This design was run with a modified .lib file in place of the original IHP SG13G2 PDK's. Gate delays, capacitances and power were changed (see the excerpt below), so these are not the results of the original IHP SG13G2. The PDK's .lef, .gds and wire RC files are unchanged.

### src/rtl/uart_rx_mmio.sv
// uart_rx_mmio -- 8N1 UART receiver with a small receive FIFO behind a
// read-only memory-mapped register pair.
//
// Ports
//   clk    : single clock, all state on the rising edge
//   rst    : asynchronous reset, active low
//   rx     : asynchronous serial input, idle high, LSB first
//   rEn    : bus read strobe, one access per asserted cycle
//   addr   : bus byte address
//   rData  : read data, combinational from addr and current state
//   rxIrq  : registered "FIFO non-empty", lags the FIFO state by one cycle
//
// Register map
//   0xFFFF_FFF8 DATA   : {24'b0, head byte}, reading with rEn pops the head
//   0xFFFF_FFF4 STATUS : {28'b0, FE, OVR, full, nonEmpty}, reading with rEn
//                        clears FE and OVR
module uart_rx_mmio #(
    parameter int CLKS_PER_BIT = 16,
    parameter int FIFO_DEPTH   = 8
) (
    input  logic        clk,
    input  logic        rst,
    input  logic        rx,
    input  logic        rEn,
    input  logic [31:0] addr,
    output logic [31:0] rData,
    output logic        rxIrq
);

    localparam int CW = $clog2(CLKS_PER_BIT);
    localparam int AW = $clog2(FIFO_DEPTH);

    localparam logic [31:0]   DATA_ADDR   = 32'hFFFF_FFF8;
    localparam logic [31:0]   STATUS_ADDR = 32'hFFFF_FFF4;
    localparam logic [CW-1:0] HALF_BIT    = CW'(CLKS_PER_BIT / 2 - 1);
    localparam logic [CW-1:0] LAST_TICK   = CW'(CLKS_PER_BIT - 1);
    localparam logic [AW:0]   DEPTH_CNT   = (AW + 1)'(FIFO_DEPTH);

    typedef enum logic [1:0] {IDLE, START, DATA, STOP} rxState_e;

    // ------------------------------------------------------------------
    // Input synchronizer; both flops reset to the idle line level so a
    // reset never looks like a start bit.
    // ------------------------------------------------------------------
    logic rxMeta, rxSync;

    always_ff @(posedge clk or negedge rst) begin
        if (!rst) begin
            rxMeta <= 1'b1;
            rxSync <= 1'b1;
        end else begin
            rxMeta <= rx;
            rxSync <= rxMeta;
        end
    end

    // ------------------------------------------------------------------
    // Receive FSM. START samples at mid start bit; from then on every
    // sample is a full bit period later, so DATA and STOP sample mid-bit
    // and STOP returns to IDLE half a bit early, leaving slack to catch a
    // back-to-back start edge.
    // ------------------------------------------------------------------
    rxState_e        state;
    logic [CW-1:0]   bitCnt;
    logic [2:0]      bitIdx;
    logic [7:0]      shiftReg;

    always_ff @(posedge clk or negedge rst) begin
        if (!rst) begin
            state    <= IDLE;
            bitCnt   <= '0;
            bitIdx   <= '0;
            shiftReg <= '0;
        end else begin
            case (state)
                IDLE: begin
                    if (!rxSync) begin
                        state  <= START;
                        bitCnt <= '0;
                    end
                end
                START: begin
                    if (bitCnt == HALF_BIT) begin
                        bitCnt <= '0;
                        if (!rxSync) begin
                            state  <= DATA;
                            bitIdx <= '0;
                        end else begin
                            state  <= IDLE;   // glitch, not a real start bit
                        end
                    end else begin
                        bitCnt <= bitCnt + CW'(1);
                    end
                end
                DATA: begin
                    if (bitCnt == LAST_TICK) begin
                        bitCnt           <= '0;
                        shiftReg[bitIdx] <= rxSync;
                        if (bitIdx == 3'd7) state  <= STOP;
                        else                bitIdx <= bitIdx + 3'd1;
                    end else begin
                        bitCnt <= bitCnt + CW'(1);
                    end
                end
                STOP: begin
                    if (bitCnt == LAST_TICK) begin
                        bitCnt <= '0;
                        state  <= IDLE;
                    end else begin
                        bitCnt <= bitCnt + CW'(1);
                    end
                end
                default: begin
                    state  <= IDLE;
                    bitCnt <= '0;
                end
            endcase
        end
    end

    // Stop-bit sample strobes, decoded from registered FSM state so the
    // FIFO sees the byte on the same edge the stop bit is sampled.
    logic stopSample, pushReq, feSet;

    assign stopSample = (state == STOP) && (bitCnt == LAST_TICK);
    assign pushReq    = stopSample &&  rxSync;
    assign feSet      = stopSample && !rxSync;

    // ------------------------------------------------------------------
    // Receive FIFO and bus decode
    // ------------------------------------------------------------------
    logic [7:0]    mem [FIFO_DEPTH];
    logic [AW-1:0] wrPtr, rdPtr;
    logic [AW:0]   count;
    logic          nonEmpty, full;
    logic          isData, isStatus;
    logic          pop, wrAccept, ovrSet, flagClr;
    logic          ovr, fe;

    assign nonEmpty = (count != '0);
    assign full     = (count == DEPTH_CNT);
    assign isData   = (addr == DATA_ADDR);
    assign isStatus = (addr == STATUS_ADDR);

    assign pop      = rEn && isData && nonEmpty;
    // A pop on the same edge frees the slot, so a full FIFO still accepts.
    assign wrAccept = pushReq && (!full || pop);
    assign ovrSet   = pushReq && full && !pop;
    assign flagClr  = rEn && isStatus;

    // When full, wrPtr == rdPtr; a simultaneous push/pop overwrites the
    // slot whose old contents are being popped on this same edge.
    always_ff @(posedge clk) begin
        if (wrAccept) mem[wrPtr] <= shiftReg;
    end

    always_ff @(posedge clk or negedge rst) begin
        if (!rst) begin
            wrPtr <= '0;
            rdPtr <= '0;
            count <= '0;
            ovr   <= 1'b0;
            fe    <= 1'b0;
            rxIrq <= 1'b0;
        end else begin
            if (wrAccept) wrPtr <= wrPtr + AW'(1);
            if (pop)      rdPtr <= rdPtr + AW'(1);
            case ({wrAccept, pop})
                2'b10:   count <= count + (AW + 1)'(1);
                2'b01:   count <= count - (AW + 1)'(1);
                default: count <= count;
            endcase
            // A new error event beats a same-cycle clear.
            ovr   <= ovrSet | (ovr & !flagClr);
            fe    <= feSet  | (fe  & !flagClr);
            rxIrq <= nonEmpty;
        end
    end

    always_comb begin
        rData = 32'h0;
        if (isData && nonEmpty) rData = {24'b0, mem[rdPtr]};
        else if (isStatus)      rData = {28'b0, fe, ovr, full, nonEmpty};
    end

endmodule
### config.mk
export PLATFORM = ihp-sg13g2
export DESIGN_NAME = uart_rx_mmio
export DESIGN_NICKNAME = d
export VERILOG_FILES = /design/src/rtl/uart_rx_mmio.sv
export SDC_FILE = /design/constraint.sdc
export NUM_CORES = 1
export LEC_CHECK = 0
export BUFFER_PORTS_ARGS = -buffer_cell sg13g2_buf_2
export CORE_ASPECT_RATIO = 1.5
export CORE_MARGIN = 20
export CORE_UTILIZATION = 55
export CTS_CLUSTER_SIZE = 4
export DETAILED_ROUTE_END_ITERATION = 8
export LIB_FILES = /design/modified/sg13g2_stdcell_typ_1p20V_25C.lib
export PLACE_DENSITY = 0.78
export SLEW_MARGIN = 20
export SYNTH_ARGS = -nofsm -noshare
export SYNTH_HDL_FRONTEND = slang
export SYNTH_SLANG_ARGS = --single-unit
### constraint.sdc
create_clock -name clk -period 3.3 [get_ports clk]
set_clock_uncertainty 0.05 [all_clocks]
set_input_delay 0.33 -clock clk [delete_from_list [all_inputs] [get_ports clk]]
set_output_delay 0.33 -clock clk [all_outputs]
set_load 0.005 [all_outputs]
### ihp-sg13g2_excerpts/config.mk
# Some lines of ihp-sg13g2/config.mk
# A value set with ?= is a default, which the design's own settings replace.
export DONT_USE_CELLS += \
sg13g2_lgcp_1 \
sg13g2_sighold \
sg13g2_slgcp_1 \
sg13g2_dfrbp_2
export CORE_MARGIN ?= 17.5
export PLACE_DENSITY ?= 0.65
export MIN_ROUTING_LAYER    ?= Metal2
export MAX_ROUTING_LAYER    ?= Metal5
### ihp-sg13g2_excerpts/tech.lef
# Some lines of ihp-sg13g2/lef/sg13g2_tech.lef
LAYER Metal2
  TYPE ROUTING ;
  DIRECTION VERTICAL ;
  PITCH 0.48 ;
  WIDTH 0.20 ;
END Metal2
LAYER Metal3
  TYPE ROUTING ;
  DIRECTION HORIZONTAL ;
  PITCH 0.42 ;
  WIDTH 0.20 ;
END Metal3
LAYER Metal4
  TYPE ROUTING ;
  DIRECTION VERTICAL ;
  PITCH 0.48 ;
  WIDTH 0.20 ;
END Metal4
LAYER Metal5
  TYPE ROUTING ;
  DIRECTION HORIZONTAL ;
  PITCH 0.42 ;
  WIDTH 0.20 ;
END Metal5
# Some lines of ihp-sg13g2/lef/sg13g2_stdcell.lef
SITE CoreSite
  CLASS CORE ;
  SIZE 0.48 BY 3.78 ;
END CoreSite
### ihp-sg13g2_excerpts/setRC.tcl
# Some lines of ihp-sg13g2/setRC.tcl
# kohm/um and pF/um, for estimates until the routed wires are extracted.
set_layer_rc -layer Metal2 -resistance 2.53519E-03 -capacitance 1.69121E-04
set_layer_rc -layer Metal3 -resistance 1.54329E-03 -capacitance 1.82832E-04
set_layer_rc -layer Metal4 -resistance 6.31424E-04 -capacitance 1.66454E-04
set_layer_rc -layer Metal5 -resistance 6.84051E-04 -capacitance 8.57431E-05
set_wire_rc -signal -resistance 2.07259E-03 -capacitance 1.73072E-04
set_wire_rc -clock -resistance 2.48603E-03 -capacitance 1.44812E-04
### ihp-sg13g2_excerpts/modified/cells.lib
/* modified .lib (not the original values) */
/* Excerpt of the modified library that the flow read. Cells: for some kinds of gate, the type with
   the most total area after synthesis (run 1). It also covers part of the worst setup path after
   synthesis (run 1). Delay tables are given for some arcs of that path, cut to the rows and columns
   near its slews and loads. Of an arc's conditions, only those that set its delay on the path are
   kept. The other tables are samples, cut to their first index points. Everything else is left out.
   */
/* /design/modified/sg13g2_stdcell_typ_1p20V_25C.lib (modified) */
library (sg13g2_stdcell_typ_1p20V_25C) {
  delay_model : table_lookup;
  capacitive_load_unit (1,pf);
  leakage_power_unit : "1pW";
  time_unit : "1ns";
  voltage_unit : "1V";
  nom_voltage : 1.2;
  power_lut_template (POWER_7x7ds1) {
    variable_1 : input_transition_time;
    variable_2 : total_output_net_capacitance;
  }
  lu_table_template (TIMING_DELAY_7x7ds1) {
    variable_1 : input_net_transition;
    variable_2 : total_output_net_capacitance;
  }
  power_lut_template (passive_POWER_7x1ds1) {
    variable_1 : input_transition_time;
  }
  cell (sg13g2_a21oi_1) {
    area : 9.072;
    cell_leakage_power : 103.029;
    pin (Y) {
      direction : "output";
      function : "!((A1*A2)+B1)";
      max_capacitance : 0.3;
      timing () {
        related_pin : "A1";
        timing_sense : negative_unate;
        timing_type : combinational;
        cell_rise (TIMING_DELAY_7x7ds1) {
          index_1 ("0.0186, 0.0966, 0.174");
          index_2 ("0.001, 0.0234");
          values ( \
            "0.0530085, 0.201934", \
            "0.082092, 0.238613", \
            "0.0980124, 0.269451" \
          );
        }
      }
    }
    pin (A1) {
      direction : "input";
      capacitance : 0.00265225;
    }
    pin (A2) {
      direction : "input";
      capacitance : 0.00268355;
    }
    pin (B1) {
      direction : "input";
      capacitance : 0.0025329;
    }
  }
  cell (sg13g2_and2_1) {
    area : 9.072;
    cell_leakage_power : 116.969;
    pin (X) {
      direction : "output";
      function : "(A*B)";
      max_capacitance : 0.3;
      timing () {
        related_pin : "A";
        timing_sense : positive_unate;
        timing_type : combinational;
        cell_rise (TIMING_DELAY_7x7ds1) {
          index_1 ("0.0186, 0.0966");
          index_2 ("0.001, 0.0234, 0.039");
          values ( \
            "0.0656345, 0.133731, 0.176997", \
            "0.0975023, 0.166563, 0.209753" \
          );
        }
      }
    }
    pin (A) {
      direction : "input";
      capacitance : 0.00282224;
    }
    pin (B) {
      direction : "input";
      capacitance : 0.00281509;
    }
  }
  cell (sg13g2_buf_1) {
    area : 7.2576;
    cell_leakage_power : 116.936;
    pin (X) {
      direction : "output";
      function : "A";
      max_capacitance : 0.3;
      internal_power () {
        related_pin : "A";
        rise_power (POWER_7x7ds1) {
          index_1 ("0.0186, 0.0966");
          index_2 ("0.001, 0.0234, 0.039");
          values ( \
            "0.00640015, 0.00685935, 0.00684756", \
            "0.00609622, 0.0064726, 0.00655862" \
          );
        }
      }
    }
    pin (A) {
      direction : "input";
      capacitance : 0.00235393;
    }
  }
  cell (sg13g2_buf_4) {
    area : 14.5152;
    pin (X) {
      direction : "output";
      function : "A";
      max_capacitance : 1.2;
      timing () {
        related_pin : "A";
        timing_sense : positive_unate;
        timing_type : combinational;
        cell_rise (TIMING_DELAY_7x7ds1) {
          index_1 ("0.0186, 0.0966, 0.174");
          index_2 ("0.001, 0.0936");
          values ( \
            "0.0637764, 0.131825", \
            "0.101306, 0.170419", \
            "0.127862, 0.199201" \
          );
        }
      }
    }
    pin (A) {
      direction : "input";
      capacitance : 0.00385024;
    }
  }
  cell (sg13g2_dfrbpq_1) {
    area : 48.9888;
    cell_leakage_power : 449.254;
    pin (Q) {
      direction : "output";
      function : "IQ";
      max_capacitance : 0.3;
      timing () {
        related_pin : "CLK";
        timing_sense : non_unate;
        timing_type : rising_edge;
        cell_rise (TIMING_DELAY_7x7ds1) {
          index_1 ("0.0186, 0.0966");
          index_2 ("0.001, 0.0234");
          values ( \
            "0.17038, 0.241496", \
            "0.211332, 0.283075" \
          );
        }
      }
    }
    pin (CLK) {
      direction : "input";
      capacitance : 0.00321283;
      internal_power () {
        rise_power (passive_POWER_7x1ds1) {
          index_1 ("0.0186, 0.0966");
          values ( \
            "0.0162388, 0.0156709" \
          );
        }
      }
    }
    pin (D) {
      direction : "input";
      capacitance : 0.00164676;
    }
    pin (RESET_B) {
      direction : "input";
      capacitance : 0.00590053;
    }
    ff (IQ,IQN) {
      clear : "RESET_B'";
      clocked_on : "CLK";
      next_state : "D";
    }
  }
  cell (sg13g2_inv_1) {
    area : 5.4432;
    cell_leakage_power : 76.8639;
    pin (Y) {
      direction : "output";
      function : "!(A)";
      max_capacitance : 0.3;
      timing () {
        related_pin : "A";
        timing_sense : negative_unate;
        timing_type : combinational;
        cell_rise (TIMING_DELAY_7x7ds1) {
          index_1 ("0.0186, 0.0966");
          index_2 ("0.001, 0.0234, 0.039");
          values ( \
            "0.01748, 0.0721624, 0.108916", \
            "0.0338584, 0.108272, 0.146491" \
          );
        }
      }
    }
    pin (A) {
      direction : "input";
      capacitance : 0.00255203;
    }
  }
  cell (sg13g2_mux2_1) {
    area : 18.144;
    cell_leakage_power : 283.29;
    pin (X) {
      direction : "output";
      function : "(!S*A0)+(S*A1)";
      max_capacitance : 0.3;
      timing () {
        related_pin : "S";
        timing_sense : negative_unate;
        timing_type : combinational;
        when : "(A0 * !A1)";
        cell_rise (TIMING_DELAY_7x7ds1) {
          index_1 ("0.0186, 0.0966");
          index_2 ("0.001, 0.0234");
          values ( \
            "0.161787, 0.258726", \
            "0.208408, 0.305493" \
          );
        }
      }
      internal_power () {
        related_pin : "S";
        rise_power (POWER_7x7ds1) {
          index_1 ("0.0186, 0.0966, 0.174");
          index_2 ("0.001, 0.0234");
          values ( \
            "0.0126167, 0.0131457", \
            "0.0124897, 0.012992", \
            "0.0124464, 0.0128502" \
          );
        }
      }
    }
    pin (A0) {
      direction : "input";
      capacitance : 0.00233566;
    }
    pin (A1) {
      direction : "input";
      capacitance : 0.00242307;
    }
    pin (S) {
      direction : "input";
      capacitance : 0.00424226;
    }
  }
  cell (sg13g2_nand2_1) {
    area : 7.2576;
    cell_leakage_power : 86.9328;
    pin (Y) {
      direction : "output";
      function : "!(A*B)";
      max_capacitance : 0.3;
    }
    pin (A) {
      direction : "input";
      capacitance : 0.0032611;
    }
    pin (B) {
      direction : "input";
      capacitance : 0.00336528;
    }
  }
  cell (sg13g2_nand3_1) {
    area : 9.072;
    pin (Y) {
      direction : "output";
      function : "!(A*B*C)";
      max_capacitance : 0.3;
      timing () {
        related_pin : "A";
        timing_sense : negative_unate;
        timing_type : combinational;
        cell_fall (TIMING_DELAY_7x7ds1) {
          index_1 ("0.0966, 0.174, 0.3294");
          index_2 ("0.001, 0.0234, 0.039");
          values ( \
            "0.0937178, 0.293059, 0.41941", \
            "0.115605, 0.340644, 0.469495", \
            "0.145997, 0.420129, 0.561767" \
          );
        }
      }
    }
    pin (A) {
      direction : "input";
      capacitance : 0.00325414;
    }
    pin (B) {
      direction : "input";
      capacitance : 0.00340072;
    }
    pin (C) {
      direction : "input";
      capacitance : 0.00336646;
    }
  }
  cell (sg13g2_nand3b_1) {
    area : 12.7008;
    pin (Y) {
      direction : "output";
      function : "!(!A_N*B*C)";
      max_capacitance : 0.3;
      timing () {
        related_pin : "B";
        timing_sense : negative_unate;
        timing_type : combinational;
        cell_fall (TIMING_DELAY_7x7ds1) {
          index_1 ("0.0186, 0.0966, 0.174");
          index_2 ("0.001, 0.0234");
          values ( \
            "0.0759125, 0.259767", \
            "0.109388, 0.305018", \
            "0.132321, 0.347004" \
          );
        }
      }
    }
    pin (A_N) {
      direction : "input";
      capacitance : 0.00251149;
    }
    pin (B) {
      direction : "input";
      capacitance : 0.00335959;
    }
    pin (C) {
      direction : "input";
      capacitance : 0.00337852;
    }
  }
  cell (sg13g2_nand4_1) {
    area : 10.8864;
    pin (Y) {
      direction : "output";
      function : "!(A*B*C*D)";
      max_capacitance : 0.3;
      timing () {
        related_pin : "D";
        timing_sense : negative_unate;
        timing_type : combinational;
        cell_fall (TIMING_DELAY_7x7ds1) {
          index_1 ("0.0186, 0.0966");
          index_2 ("0.001, 0.0234");
          values ( \
            "0.111991, 0.352202", \
            "0.146872, 0.39148" \
          );
        }
      }
    }
    pin (A) {
      direction : "input";
      capacitance : 0.00324426;
    }
    pin (B) {
      direction : "input";
      capacitance : 0.00340168;
    }
    pin (C) {
      direction : "input";
      capacitance : 0.00342285;
    }
    pin (D) {
      direction : "input";
      capacitance : 0.00338925;
    }
  }
  cell (sg13g2_nor2b_1) {
    area : 9.072;
    cell_leakage_power : 131.561;
    pin (Y) {
      direction : "output";
      function : "!(A+!B_N)";
      max_capacitance : 0.3;
    }
    pin (A) {
      direction : "input";
      capacitance : 0.00263113;
    }
    pin (B_N) {
      direction : "input";
      capacitance : 0.00203934;
    }
  }
  cell (sg13g2_nor4_2) {
    area : 21.7728;
    pin (Y) {
      direction : "output";
      function : "!(A+B+C+D)";
      max_capacitance : 0.6;
      timing () {
        related_pin : "C";
        timing_sense : negative_unate;
        timing_type : combinational;
        cell_rise (TIMING_DELAY_7x7ds1) {
          index_1 ("0.0186, 0.0966, 0.174");
          index_2 ("0.001, 0.0468");
          values ( \
            "0.115277, 0.461798", \
            "0.145108, 0.494713", \
            "0.165161, 0.525315" \
          );
        }
      }
    }
    pin (A) {
      direction : "input";
      capacitance : 0.00518299;
    }
    pin (B) {
      direction : "input";
      capacitance : 0.00514544;
    }
    pin (C) {
      direction : "input";
      capacitance : 0.00510485;
    }
    pin (D) {
      direction : "input";
      capacitance : 0.00498057;
    }
  }
  cell (sg13g2_o21ai_1) {
    area : 9.072;
    cell_leakage_power : 144.37;
    pin (Y) {
      direction : "output";
      function : "!((A1+A2)*B1)";
      max_capacitance : 0.3;
      timing () {
        related_pin : "A1";
        timing_sense : negative_unate;
        timing_type : combinational;
        cell_rise (TIMING_DELAY_7x7ds1) {
          index_1 ("0.174, 0.3294");
          index_2 ("0.001, 0.0234");
          values ( \
            "0.113884, 0.283765", \
            "0.14018, 0.334521" \
          );
        }
      }
    }
    pin (A1) {
      direction : "input";
      capacitance : 0.00350641;
    }
    pin (A2) {
      direction : "input";
      capacitance : 0.00347422;
    }
    pin (B1) {
      direction : "input";
      capacitance : 0.00333802;
    }
  }
  cell (sg13g2_or2_1) {
    area : 9.072;
    cell_leakage_power : 74.6817;
    pin (X) {
      direction : "output";
      function : "(A+B)";
      max_capacitance : 0.3;
      timing () {
        related_pin : "A";
        timing_sense : positive_unate;
        timing_type : combinational;
        cell_rise (TIMING_DELAY_7x7ds1) {
          index_1 ("0.0186, 0.0966, 0.174");
          index_2 ("0.001, 0.0234, 0.039");
          values ( \
            "0.055803, 0.121118, 0.164116", \
            "0.0925951, 0.158428, 0.201479", \
            "0.116322, 0.183015, 0.226026" \
          );
        }
      }
    }
    pin (A) {
      direction : "input";
      capacitance : 0.001975;
    }
    pin (B) {
      direction : "input";
      capacitance : 0.0018377;
    }
  }
  cell (sg13g2_tiehi) {
    area : 7.2576;
    cell_leakage_power : 45.2916;
    pin (L_HI) {
      direction : "output";
      function : "1";
    }
  }
  cell (sg13g2_xnor2_1) {
    area : 14.5152;
    cell_leakage_power : 148.023;
    pin (Y) {
      direction : "output";
      function : "!(A^B)";
      max_capacitance : 0.3;
      timing () {
        related_pin : "A";
        timing_sense : non_unate;
        timing_type : combinational;
        cell_rise (TIMING_DELAY_7x7ds1) {
          index_1 ("0.0186, 0.0966");
          index_2 ("0.001, 0.0234");
          values ( \
            "0.0669072, 0.22929", \
            "0.100783, 0.268857" \
          );
        }
      }
    }
    pin (A) {
      direction : "input";
      capacitance : 0.00455365;
    }
    pin (B) {
      direction : "input";
      capacitance : 0.00412153;
    }
  }
}
(results with the modified .lib)
# == Yosys cells after proc, flatten, opt, wreduce, memory -nomap -nowiden ==
# Memory sizes are Yosys's and may differ from the RTL's.
# Cells that the tools add are included.
# word_totals
regBits,32
ramBits,64
input_bits,36
out_inout_bits,33
wordCells,91
n_memories,1
# op_classes
n_addsub,6
magnitude_cmp,2
eq_ne,18
n_mux,24
bitwise,4
reduce_logical,24
# mem_list
name,words,width,rd,rd_clocked_by_memory_dff,write_ports,line,text
mem,8,8,1,0,1,132,logic [7:0] mem [FIFO_DEPTH];
# op_table
operator,n
$eq 32x32->1 const B,2
$mux 32,1
$mux 4,4
$ne 2x2->1 const B,7
$mux 2,6
$mux 3,4
$pmux 4 s3,1
$logic_and 1x1->1,11
$reduce_and 5->1,2
$add 3x1->3 const B,3
$add 4x1->4 const B,2
$bwmux 8,1
$eq 4x4->1 const B,2
$pmux 2 s4,1
$pmux 4 s2,1
$eq 2x2->1 const B,3
$pmux 3 s2,1
$eq 2x1->1 const B,2
$eq 4x3->1 const B,1
$logic_not 1->1,4
$lt 3x4->1 const B,1
$reduce_bool 2->1,2
$reduce_bool 4->1,1
$sub 4x1->4 const B,1
other kinds (10),14

# == Logic depth before layout (Yosys ltp) ==
# Gate-level depths: netlist (run 1).
# depth
depth_word,7
depth_mapped,10
ltp_nobuf,6

# == Least setup slack after synthesis (run 1) ==
# No wires, ideal clock.
# synth_timing
kind,input to register
startpoint,in addr[27]
endpoint,mem mem[3][0]
setup_ns,0.133
arrival_time_ns,1.613
required_time_ns,3.117
path_slack_ns,1.504
cell_stages,8
n_path_buf,2
path_cell_list,nand4_1 nor4_2 nand3_1 o21ai_1 buf_4 nand3b_1 buf_4 mux2_1
# synth_via
elab_chain_len,7
# synth_lines
element,line,text
from (decl),25,"input logic [31:0] addr,"
$eq 32x32->1,142,assign isData = (addr == DATA_ADDR);
$logic_and 1x1->1 (2 in a row),145,assign pop = rEn && isData && nonEmpty;
$logic_or 1x1->1,147,assign wrAccept = pushReq && (!full || pop);
$logic_and 1x1->1,147,
$mux 1,154,if (wrAccept) mem[wrPtr] <= shiftReg;
$mux 1 (not written as such),154,
to (decl),132,
# No other way between the ends.

# == Final worst setup path (run 1) ==
# layout_timing
startpoint,reg count[0]
endpoint,mem mem[5][7]
# layout_via
elab_chain_len,6
word_cells_on_any_way,8
cone_classes,eq/ne: 1; mux: 2; reduce/logical: 5
# layout_lines
element,line,text
from (decl),134,logic [AW:0] count;
from (signal assigned),169,2'b10: count <= count + (AW + 1)'(1);
from (signal assigned),170,2'b01: count <= count - (AW + 1)'(1);
from (signal assigned),171,default: count <= count;
$eq 4x4->1 / $reduce_bool 4->1 (equally long branches),"141, 140",
$logic_not 1->1 / $logic_and 1x1->1 (equally long branches),"147, 145",
$logic_or 1x1->1 (*),147,
$logic_and 1x1->1 (*),147,
$mux 1 (*),154,
$mux 1 (not written as such) (*),154,
# Mark *: on every way between the ends. The rest lies on a longest branch, timed or not.

# == Use of the excerpt's cells after synthesis (run 1) ==
# synth_cell_usage
cell,n,total_area_um2
dfrbpq_1,96,4702.9
mux2_1,70,1270.1
buf_1,39,283.0
buf_4,16,232.2
nand2_1,28,203.2
o21ai_1,21,190.5
nand3_1,19,172.4
a21oi_1,17,154.2
nor2b_1,13,117.9
nand4_1,10,108.9
xnor2_1,5,72.6
inv_1,12,65.3
and2_1,5,45.4
nor4_2,2,43.5
nand3b_1,3,38.1
or2_1,2,18.1
tiehi,1,7.3
types not in the excerpt (14),71,1177.5
all cells,430,8903.2

# == Worst setup path after synthesis (run 1), arc by arc ==
# No wires, ideal clock.
# synth_path_start
kind,input to register
port_arrival_ns,0.3300
# synth_arcs
cell,arc,edge_in_out,in_slew_ns,load_pF,cell_delay_ns,t_out_ns
nand4_1,D->Y,rise->fall,0.0000,0.0078,0.1762,0.5062
nor4_2,C->Y,fall->rise,0.1632,0.0066,0.2060,0.7122
nand3_1,A->Y,rise->fall,0.1675,0.0144,0.2473,0.9595
o21ai_1,A1->Y,fall->rise,0.2144,0.0040,0.1444,1.1040
buf_4,A->X,rise->rise,0.0959,0.0276,0.1208,1.2247
nand3b_1,B->Y,rise->fall,0.0423,0.0037,0.1086,1.3333
buf_4,A->X,fall->fall,0.0815,0.0336,0.1039,1.4372
mux2_1,S->X,fall->rise,0.0376,0.0016,0.1759,1.6131
# synth_capture
arrival_time_ns,1.6131
required_time_ns,3.1174
path_slack_ns,1.5043

(results with the modified .lib)
==> results of run 1 <==
-- Yosys cell counts (5+ instances only) --
cell type | count | area share [%]
nand2_2 | 5 | 0.61
buf_1 | 39 | 3.2
and2_1 | 5 | 0.51
inv_1 | 12 | 0.73
nand3_1 | 19 | 1.9
nor3_1 | 10 | 1.0
nand2b_1 | 7 | 0.71
nand2_1 | 28 | 2.3
mux4_1 | 16 | 6.8
nor2_1 | 15 | 1.2
o21ai_1 | 21 | 2.1
mux2_1 | 70 | 14
dfrbpq_1 | 96 | 53
xor2_1 | 5 | 0.82
xnor2_1 | 5 | 0.82
nor2b_1 | 13 | 1.3
nand4_1 | 10 | 1.2
buf_4 | 16 | 2.6
a21oi_1 | 17 | 1.7
-- sequential cells by signal, summed over array words and instances (netlist names) --
| register | flops |
|---|---|
| mem | 64 |
| shiftReg | 8 |
| bitCnt | 4 |
| count | 4 |
| bitIdx | 3 |
| rdPtr | 3 |
| wrPtr | 3 |
| state | 2 |
| fe | 1 |
| ovr | 1 |
| rxIrq | 1 |
| rxMeta | 1 |
| rxSync | 1 |
-- stage by stage --
step	power (uW)	hold WS, ns	instances	setup slack [ns]
2_1_floorplan	2760	0.151	516	1.50
3_3_place_gp	2780	0.154	527	0.910
3_5_place_dp	2790	0.157	527	0.841
4_1_cts	3950	0.0961	544	1.00
5_1_grt	4030	0.0907	544	0.755
6_report	3940	0.115	544	1.00
-- cell type report --
class,instances,area share (%)
clock buffer,17,7.28
inverter,12,0.635
multi-input combinational,262,34.5
sequential,96,45.7
tie,88,6.21
timing repair buffer,69,5.66
-- how the worst max path moves through the flow --
stage	start	endpoint	slack [ns]	cells after the start
final	count[0]	mem[5][7]	1.00	6
after global routing	count[0]	mem[5][0]	0.76	6
after CTS	count[0]	mem[5][0]	1.00	6
after detailed placement	addr[27]	mem[5][3]	0.84	7
after global placement	addr[27]	mem[5][1]	0.91	7
after floorplan	addr[27]	mem[3][0]	1.50	8
-- logic make-up (layout without fill, tap and decap cells) --
family	Yosys count	in the layout	synth area share, %
compound gates	40	40	4.12
other cells	2	88	0.163
simple gates	126	126	13.0
xor+xnor	10	10	1.63
buf+inv	70	98	7.15
flops	96	96	52.8
mux	86	86	21.1
-- layer usage --
metal / GRT usage, % / wire length [um] / vias to the layer above
Metal1: - / - / 1709
Metal2: 19.6 / 8200 / 1526
Metal3: 10.9 / 6130 / 61
Metal4: 0 / 448 / 0
Metal5: 0 / 0 / -
-- critical path: cells and delay by family (launching register included) --
kind             cells  cell delay [ns]
flip-flops           1             0.27
multiplexers         1             0.29
AO/OA/AOI/OAI        1             0.38
AND/OR/NAND/NOR      4             1.16
-- where the power goes --
group          internal (uW)  switching, uW
logic                    114            131
registers               2480           60.8
clock network            810            349
==> results.cfg, run 1 <==
[status]
outcome = complete, but fails checks
violations = fanout limit

[cells_and_area]
final_common_cell = dfrbpq_1
drive_above_1_share_pct = 12.9
nNetsFinal = 582
nFillCells = 718
register_area_um2 = 4700
fin_area_um2 = 10300
post-route-util_pct = 65.6
diodes = 0
layout_common_cells = dfrbpq_1, mux2_1, tiehi
area_delta_synth_final_pct = 15.5
multiInputGateArea_um2 = 3550

[yosys]
yosysWarnings = 1
ys_types = 31
yosysSeqAreaShare_pct = 52.8
yosys_register_bits = 96
syn-mean-instance-area_um2 = 20.7
synth_area_um2 = 8900
ys.flop_type = dfrbpq_1
synth_cells = 430

[sta]
tightest_slew_ns = 0.422
tns_ns = 0
drv_fanout = 1
drv_slew = 0
min_period_ns = 2.30
setup_viol_count_final = 0
min_period_over_period_pct = 69.6
fmax_ghz = 0.436
grt_setup_unrepaired = no
slew_headroom_pct = 83.2
hold_viol_final = 0

[worst_hold_path]
hold_depth = 2
hold_end = rxMeta
holdCritStartpoint = rx
hold_path_class = in -> reg

[job]
cap_violations = 0

[clock_tree]
ctsRootBufferMaster = buf_8
h-tree-depth = 4
numCtsBuffers = 17
cts_tree = done
ctsHoldBuffers = 0
cts_setup_buffers = 0
cts-resized-gates = 0
clkTransAtPathRegs_ns = 0.03
clock_path_buffers = 2
cts_num_sinks = 96
clk_latency_ns = 0.27

[worst_setup_path]
ff2ff_setup_slack_ns = 1.00
critical_path.cell_chain = nor4_1 > nor3_1 > nand4_1 > o21ai_1 > nand2_2 > mux2_1
crit_fanout = 8
worst-r2r-cell-count = 6
slowest_stage = nand2_2
worstSetupEndpointType = register
cp-start-kind = register
crit_required_ns = 3.38
arrival_ns = 2.37
cpPeakStageDelay_ns = 0.42
reg2reg_from = count[0]
r2r_end = mem[5][7]
criticalPathCategory = reg -> reg

[pwr]
p_per_area_nw_per_um2 = 383
vdd_ir_drop_max_v = 0.00625
p_leak_uw = 0.343

[floorplanning]
taps = 0
core_region_area_um2 = 15700
fp.dieW_um = 144
die-area_um2 = 28200
die_h_um = 196
ios = 69
start_util_pct = 56.8
row_count = 40

[drt]
via_per_inst = 6.06
routedWlPerCell_um = 27.2
drtIter0Drc = 226
drc = 0
via_count = 3296
first_pass_iters = 4
drt_wl_total_um = 14800
postRouteAntennaNets = 0

[placement]
portBuffers = 44
dp_hpwl_um = 11400
dpl-instance-area_um2 = 9540
gp_congestion = 0.505

[global_routing]
grt_pass1_wl_um = 23300
grt_max_degree = 17
grt_pass1_vias = 3447
antenna_found_initial = 0
grt_overflow_total = 0
grt_usage_pct = 7.42
(Power assumes the default switching activity.)
==> run 2: changes to the inputs <==
==> constraint.sdc (replaced) <==
create_clock -name clk -period 2.2 [get_ports clk]
set_clock_uncertainty 0.05 [all_clocks]
set_input_delay 0.22 -clock clk [delete_from_list [all_inputs] [get_ports clk]]
set_output_delay 0.22 -clock clk [all_outputs]
set_load 0.005 [all_outputs]
(results with the modified .lib)
==> results.cfg, run 2 (synthesis results as in run 1) <==
[sta]
grt_setup_unrepaired = no
layout_setup_ws_ns = 0.109
hold_viol_final = 0
min_period_ns = 2.09
setup_viol_count_final = 0
min_period_over_period_pct = 95.0
slew_headroom_pct = 84.0
drv_slew = 0
fmax_ghz = 0.478
drv_fanout = 1
tightest_slew_ns = 0.402
tns_ns = 0

[placement]
dp_worst_setup_slack_ns = 0.0304
dp_hpwl_um = 11400
portBuffers = 44
dpl-instance-area_um2 = 9610
gp_congestion = 0.505

[cells_and_area]
nFillCells = 701
top_register = mem
largest_reg_flops = 64
fin_area_um2 = 10400
area_delta_synth_final_pct = 16.6
drive_above_1_share_pct = 12.8
multiInputGateArea_um2 = 3550
nNetsFinal = 593
reg.largest.list = mem x64, shiftReg x8
register_area_um2 = 4700
diodes = 0
layout_common_cells = dfrbpq_1, mux2_1, tiehi
final_common_cell = dfrbpq_1

[clock_tree]
clock_path_buffers = 2
clkTransAtPathRegs_ns = 0.03
cts_tree = done
clk_latency_ns = 0.27
numCtsBuffers = 17
cts_num_sinks = 96
cts-resized-gates = 0
ctsRootBufferMaster = buf_8
h-tree-depth = 4

[global_routing]
grt_overflow_total = 0
grt_pass1_vias = 3441
grt_usage_pct = 7.40
grt_pass1_wl_um = 23100
antenna_found_initial = 0
grt_max_degree = 17

[worst_setup_path]
cp-start-kind = register
arrival_ns = 1.82
r2r_end = mem[5][0]
crit_fanout = 8
worstSetupEndpointType = primary output
crit_required_ns = 1.93
criticalPathCategory = reg -> out
ff2ff_setup_slack_ns = 0.14
reg2reg_from = count[0]
worst-r2r-cell-count = 7

[pwr]
p_leak_uw = 0.339
p_per_area_nw_per_um2 = 571
vdd_ir_drop_max_v = 0.00456

[drt]
postRouteAntennaNets = 0
drtIter0Drc = 213
via_per_inst = 5.97
drt_wl_total_um = 14800
drc = 0
metal3_length_um = 6180
wl_metal4_um = 447
first_pass_iters = 4
via_count = 3316
wl_metal2_um = 8200
routedWlPerCell_um = 26.7

[floorplanning]
die-area_um2 = 28200
core_region_area_um2 = 15700
die_h_um = 196
ios = 69
taps = 0
fp.dieW_um = 144
start_util_pct = 56.8
row_count = 40

[worst_hold_path]
hold_path_class = in -> async

[status]
violations = fanout limit
outcome = complete, but fails checks

[job]
cap_violations = 0
==> run 2: how the worst max path moves through the flow <==
stage	startpoint	endpoint	slack (ns)	cells after the start
after floorplan	addr[27]	mem[3][0]	0.51	8
after global placement	addr[27]	mem[4][4]	0.12	8
after detailed placement	addr[27]	mem[4][7]	0.03	8
after CTS	count[0]	rData[6]	0.18	7
after global routing	count[0]	mem[1][6]	0.03	7
final	count[0]	rData[6]	0.11	7
==> run 2: repair_timing <==
item / CTS / global route
endpoints found under the hold margin: 1 / 0
setup buffers: 0 / 1
endpoints found under the setup margin: 0 / 10
hold buffers: 1 / 0
==> run 2: area by class of cell <==
cell class / instances / area share, %
sequential: 96 / 45.3
multi-input combinational: 262 / 34.2
clock buffer: 17 / 7.22
timing repair buffer: 80 / 6.54
tie: 88 / 6.15
inverter: 12 / 0.629
==> run 2: per-layer routing <==
metal | GRT usage [%] | share of wire (%) | vias to the layer above
Metal3 | 10.9 | 42 | 59
Metal2 | 19.4 | 55 | 1520
Metal1 | - | - | 1737
Metal5 | 0 | 0 | -
Metal4 | 0 | 3.0 | 0
==> run 2: worst max-delay path, stage by stage (launching register included) <==
cell and delay [ns]:
dfrbpq_1 0.27, nor4_1 0.13, nor3_1 0.28, buf_1 0.14
nand4_1 0.29, buf_1 0.20, nor2_1 0.15, buf_2 0.10
==> run 2: metrics by stage <==
| stage | total power (uW) | util, % | cells | hold slack (ns) |
|---|---|---|---|---|
| 2_1_floorplan | 4140 | - | 516 | 0.151 |
| 3_3_place_gp | 4180 | 61.3 | 536 | 0.154 |
| 3_5_place_dp | 4200 | 61.3 | 536 | 0.157 |
| 5_1_grt | 6070 | 66.2 | 555 | 0.0959 |
| 6_report | 5930 | 66.2 | 555 | 0.112 |
| 4_1_cts | 5940 | 66.2 | 554 | 0.0949 |
==> run 2: power breakdown <==
| group | internal, uW | switching [uW] | total (uW) |
|---|---|---|---|
| clock | 1220 | 527 | 1740 |
| sequential | 3720 | 92.9 | 3810 |
| combinational | 176 | 198 | 374 |
| total | 5110 | 818 | 5930 |
==> run 3: changes to the inputs <==
--- a/config.mk
+++ b/config.mk
@@ -11,8 +11,11 @@
 export CORE_UTILIZATION = 55
 export CTS_CLUSTER_SIZE = 4
 export DETAILED_ROUTE_END_ITERATION = 8
+export GPL_ROUTABILITY_DRIVEN = 0
 export LIB_FILES = /design/modified/sg13g2_stdcell_typ_1p20V_25C.lib
 export PLACE_DENSITY = 0.78
+export RECOVER_POWER = 100
+export SKIP_LAST_GASP = 1
 export SLEW_MARGIN = 20
 export SYNTH_ARGS = -nofsm -noshare
 export SYNTH_HDL_FRONTEND = slang
(results with the modified .lib)
==> results.cfg, run 3 (synthesis results as in run 1) <==
[sta]
min_period_over_period_pct = 94.8
layout_setup_ws_ns = 0.113
min_period_ns = 2.09
hold_viol_final = 0
fmax_ghz = 0.479
tightest_slew_ns = 0.652
drv_slew = 0
slew_headroom_pct = 74.0
grt_setup_unrepaired = no
tns_ns = 0
drv_fanout = 1
setup_viol_count_final = 0

[floorplanning]
fp.dieW_um = 144
taps = 0
core_region_area_um2 = 15700
die_h_um = 196
die-area_um2 = 28200
start_util_pct = 56.8
row_count = 40
ios = 69

[pwr]
p_per_area_nw_per_um2 = 572
vdd_ir_drop_max_v = 0.00456
p_leak_uw = 0.339

[global_routing]
antenna_found_initial = 0
grt_overflow_total = 0
grt_usage_pct = 7.40
grt_max_degree = 17
grt_pass1_vias = 3441
grt_pass1_wl_um = 23100

[worst_setup_path]
worst-r2r-cell-count = 7
arrival_ns = 1.82
reg2reg_from = count[0]
r2r_end = mem[5][0]
endpoint = rData[6]
crit_path_start = count[0]
cp-start-kind = register
ff2ff_setup_slack_ns = 0.13
criticalPathCategory = reg -> out
crit_required_ns = 1.93
worstSetupEndpointType = primary output
crit_fanout = 8

[clock_tree]
clk_latency_ns = 0.27
ctsRootBufferMaster = buf_8
clkTransAtPathRegs_ns = 0.03
cts-resized-gates = 0
clock_path_buffers = 2
cts_tree = done
h-tree-depth = 4
numCtsBuffers = 17
cts_num_sinks = 96

[worst_hold_path]
hold_path_class = in -> async

[drt]
via_count = 3354
routedWlPerCell_um = 26.7
via_per_inst = 6.04
drc = 0
drtIter0Drc = 177
first_pass_iters = 4
postRouteAntennaNets = 0
drt_wl_total_um = 14800

[placement]
dp_worst_setup_slack_ns = 0.0304
dp_hpwl_um = 11400
portBuffers = 44

[status]
outcome = complete, but fails checks
violations = fanout limit

[cells_and_area]
layout_common_cells = dfrbpq_1, mux2_1, tiehi
largest_reg_flops = 64
final_common_cell = dfrbpq_1
nNetsFinal = 593
nFillCells = 710
diodes = 0
reg.largest.list = mem x64, shiftReg x8
area_delta_synth_final_pct = 16.2
top_register = mem
drive_above_1_share_pct = 10.6

[job]
cap_violations = 0
-- run 3: cell types whose count changed in the layout (fill, tap and decap cells not counted) --
cell | before | now
buf_1 | 33 | 43
buf_2 | 45 | 35
nor3_1 | 10 | 11
nor3_2 | 1 | 0
nor4_1 | 2 | 3
nor4_2 | 2 | 1
-- run 3: worst min path at each step --
stage | to | slack [ns] | depth (start not counted)
floorplan | rxSync | 0.15 | 0
global placement | rxSync | 0.15 | 0
detailed placement | rxSync | 0.16 | 0
CTS | bitCnt[1] | 0.09 | 1
global route | bitCnt[1] | 0.16 | 1
finish | bitCnt[1] | 0.16 | 1
-- run 3: timing repair --
item | 4_1_cts | 5_1_grt
endpoints found under the hold margin | 1 | 0
setup buffers | 0 | 1
hold buffers | 1 | 0
setup endpoints to repair | 0 | 10
-- run 3: layer usage --
| metal | vias to the layer above | routed length [um] | track usage, % |
|---|---|---|---|
| Metal1 | 1737 | - | - |
| Metal2 | 1563 | 8320 | 19.4 |
| Metal3 | 54 | 6200 | 10.9 |
| Metal4 | 0 | 323 | 0 |
| Metal5 | - | 0 | 0 |
-- run 3: power by group --
group / internal, uW / switching (uW)
logic: 174 / 197
registers: 3720 / 92.1
clock network: 1220 / 529
-- run 3: worst max-delay path, stage by stage (launching register included) --
cell,delay [ns]
dfrbpq_1,0.27
nor4_1,0.13
nor3_1,0.28
buf_1,0.13
nand4_1,0.28
buf_1,0.21
nor2_1,0.15
buf_2,0.10
-- run 3: cell type report --
class | count | area (um2) | area share [%]
Multi-Input combinational cell | 262 | 3530 | 34.1
Timing Repair Buffer | 80 | 660 | 6.38
Sequential cell | 96 | 4700 | 45.4
Tie cell | 88 | 639 | 6.17
Clock buffer | 17 | 749 | 7.24
Inverter | 12 | 65.3 | 0.631
-- run 3: metrics by stage --
step	utilization (%)	total power, uW	std cells	hold WS [ns]	cell area (um2)
after floorplan	-	4140	516	0.151	9530
after global placement	61.3	4180	536	0.154	9610
after detailed placement	61.3	4200	536	0.157	9610
after CTS	66.2	5940	554	0.0949	10400
after global routing	66.0	6060	555	0.158	10300
final	66.0	5920	555	0.162	10300
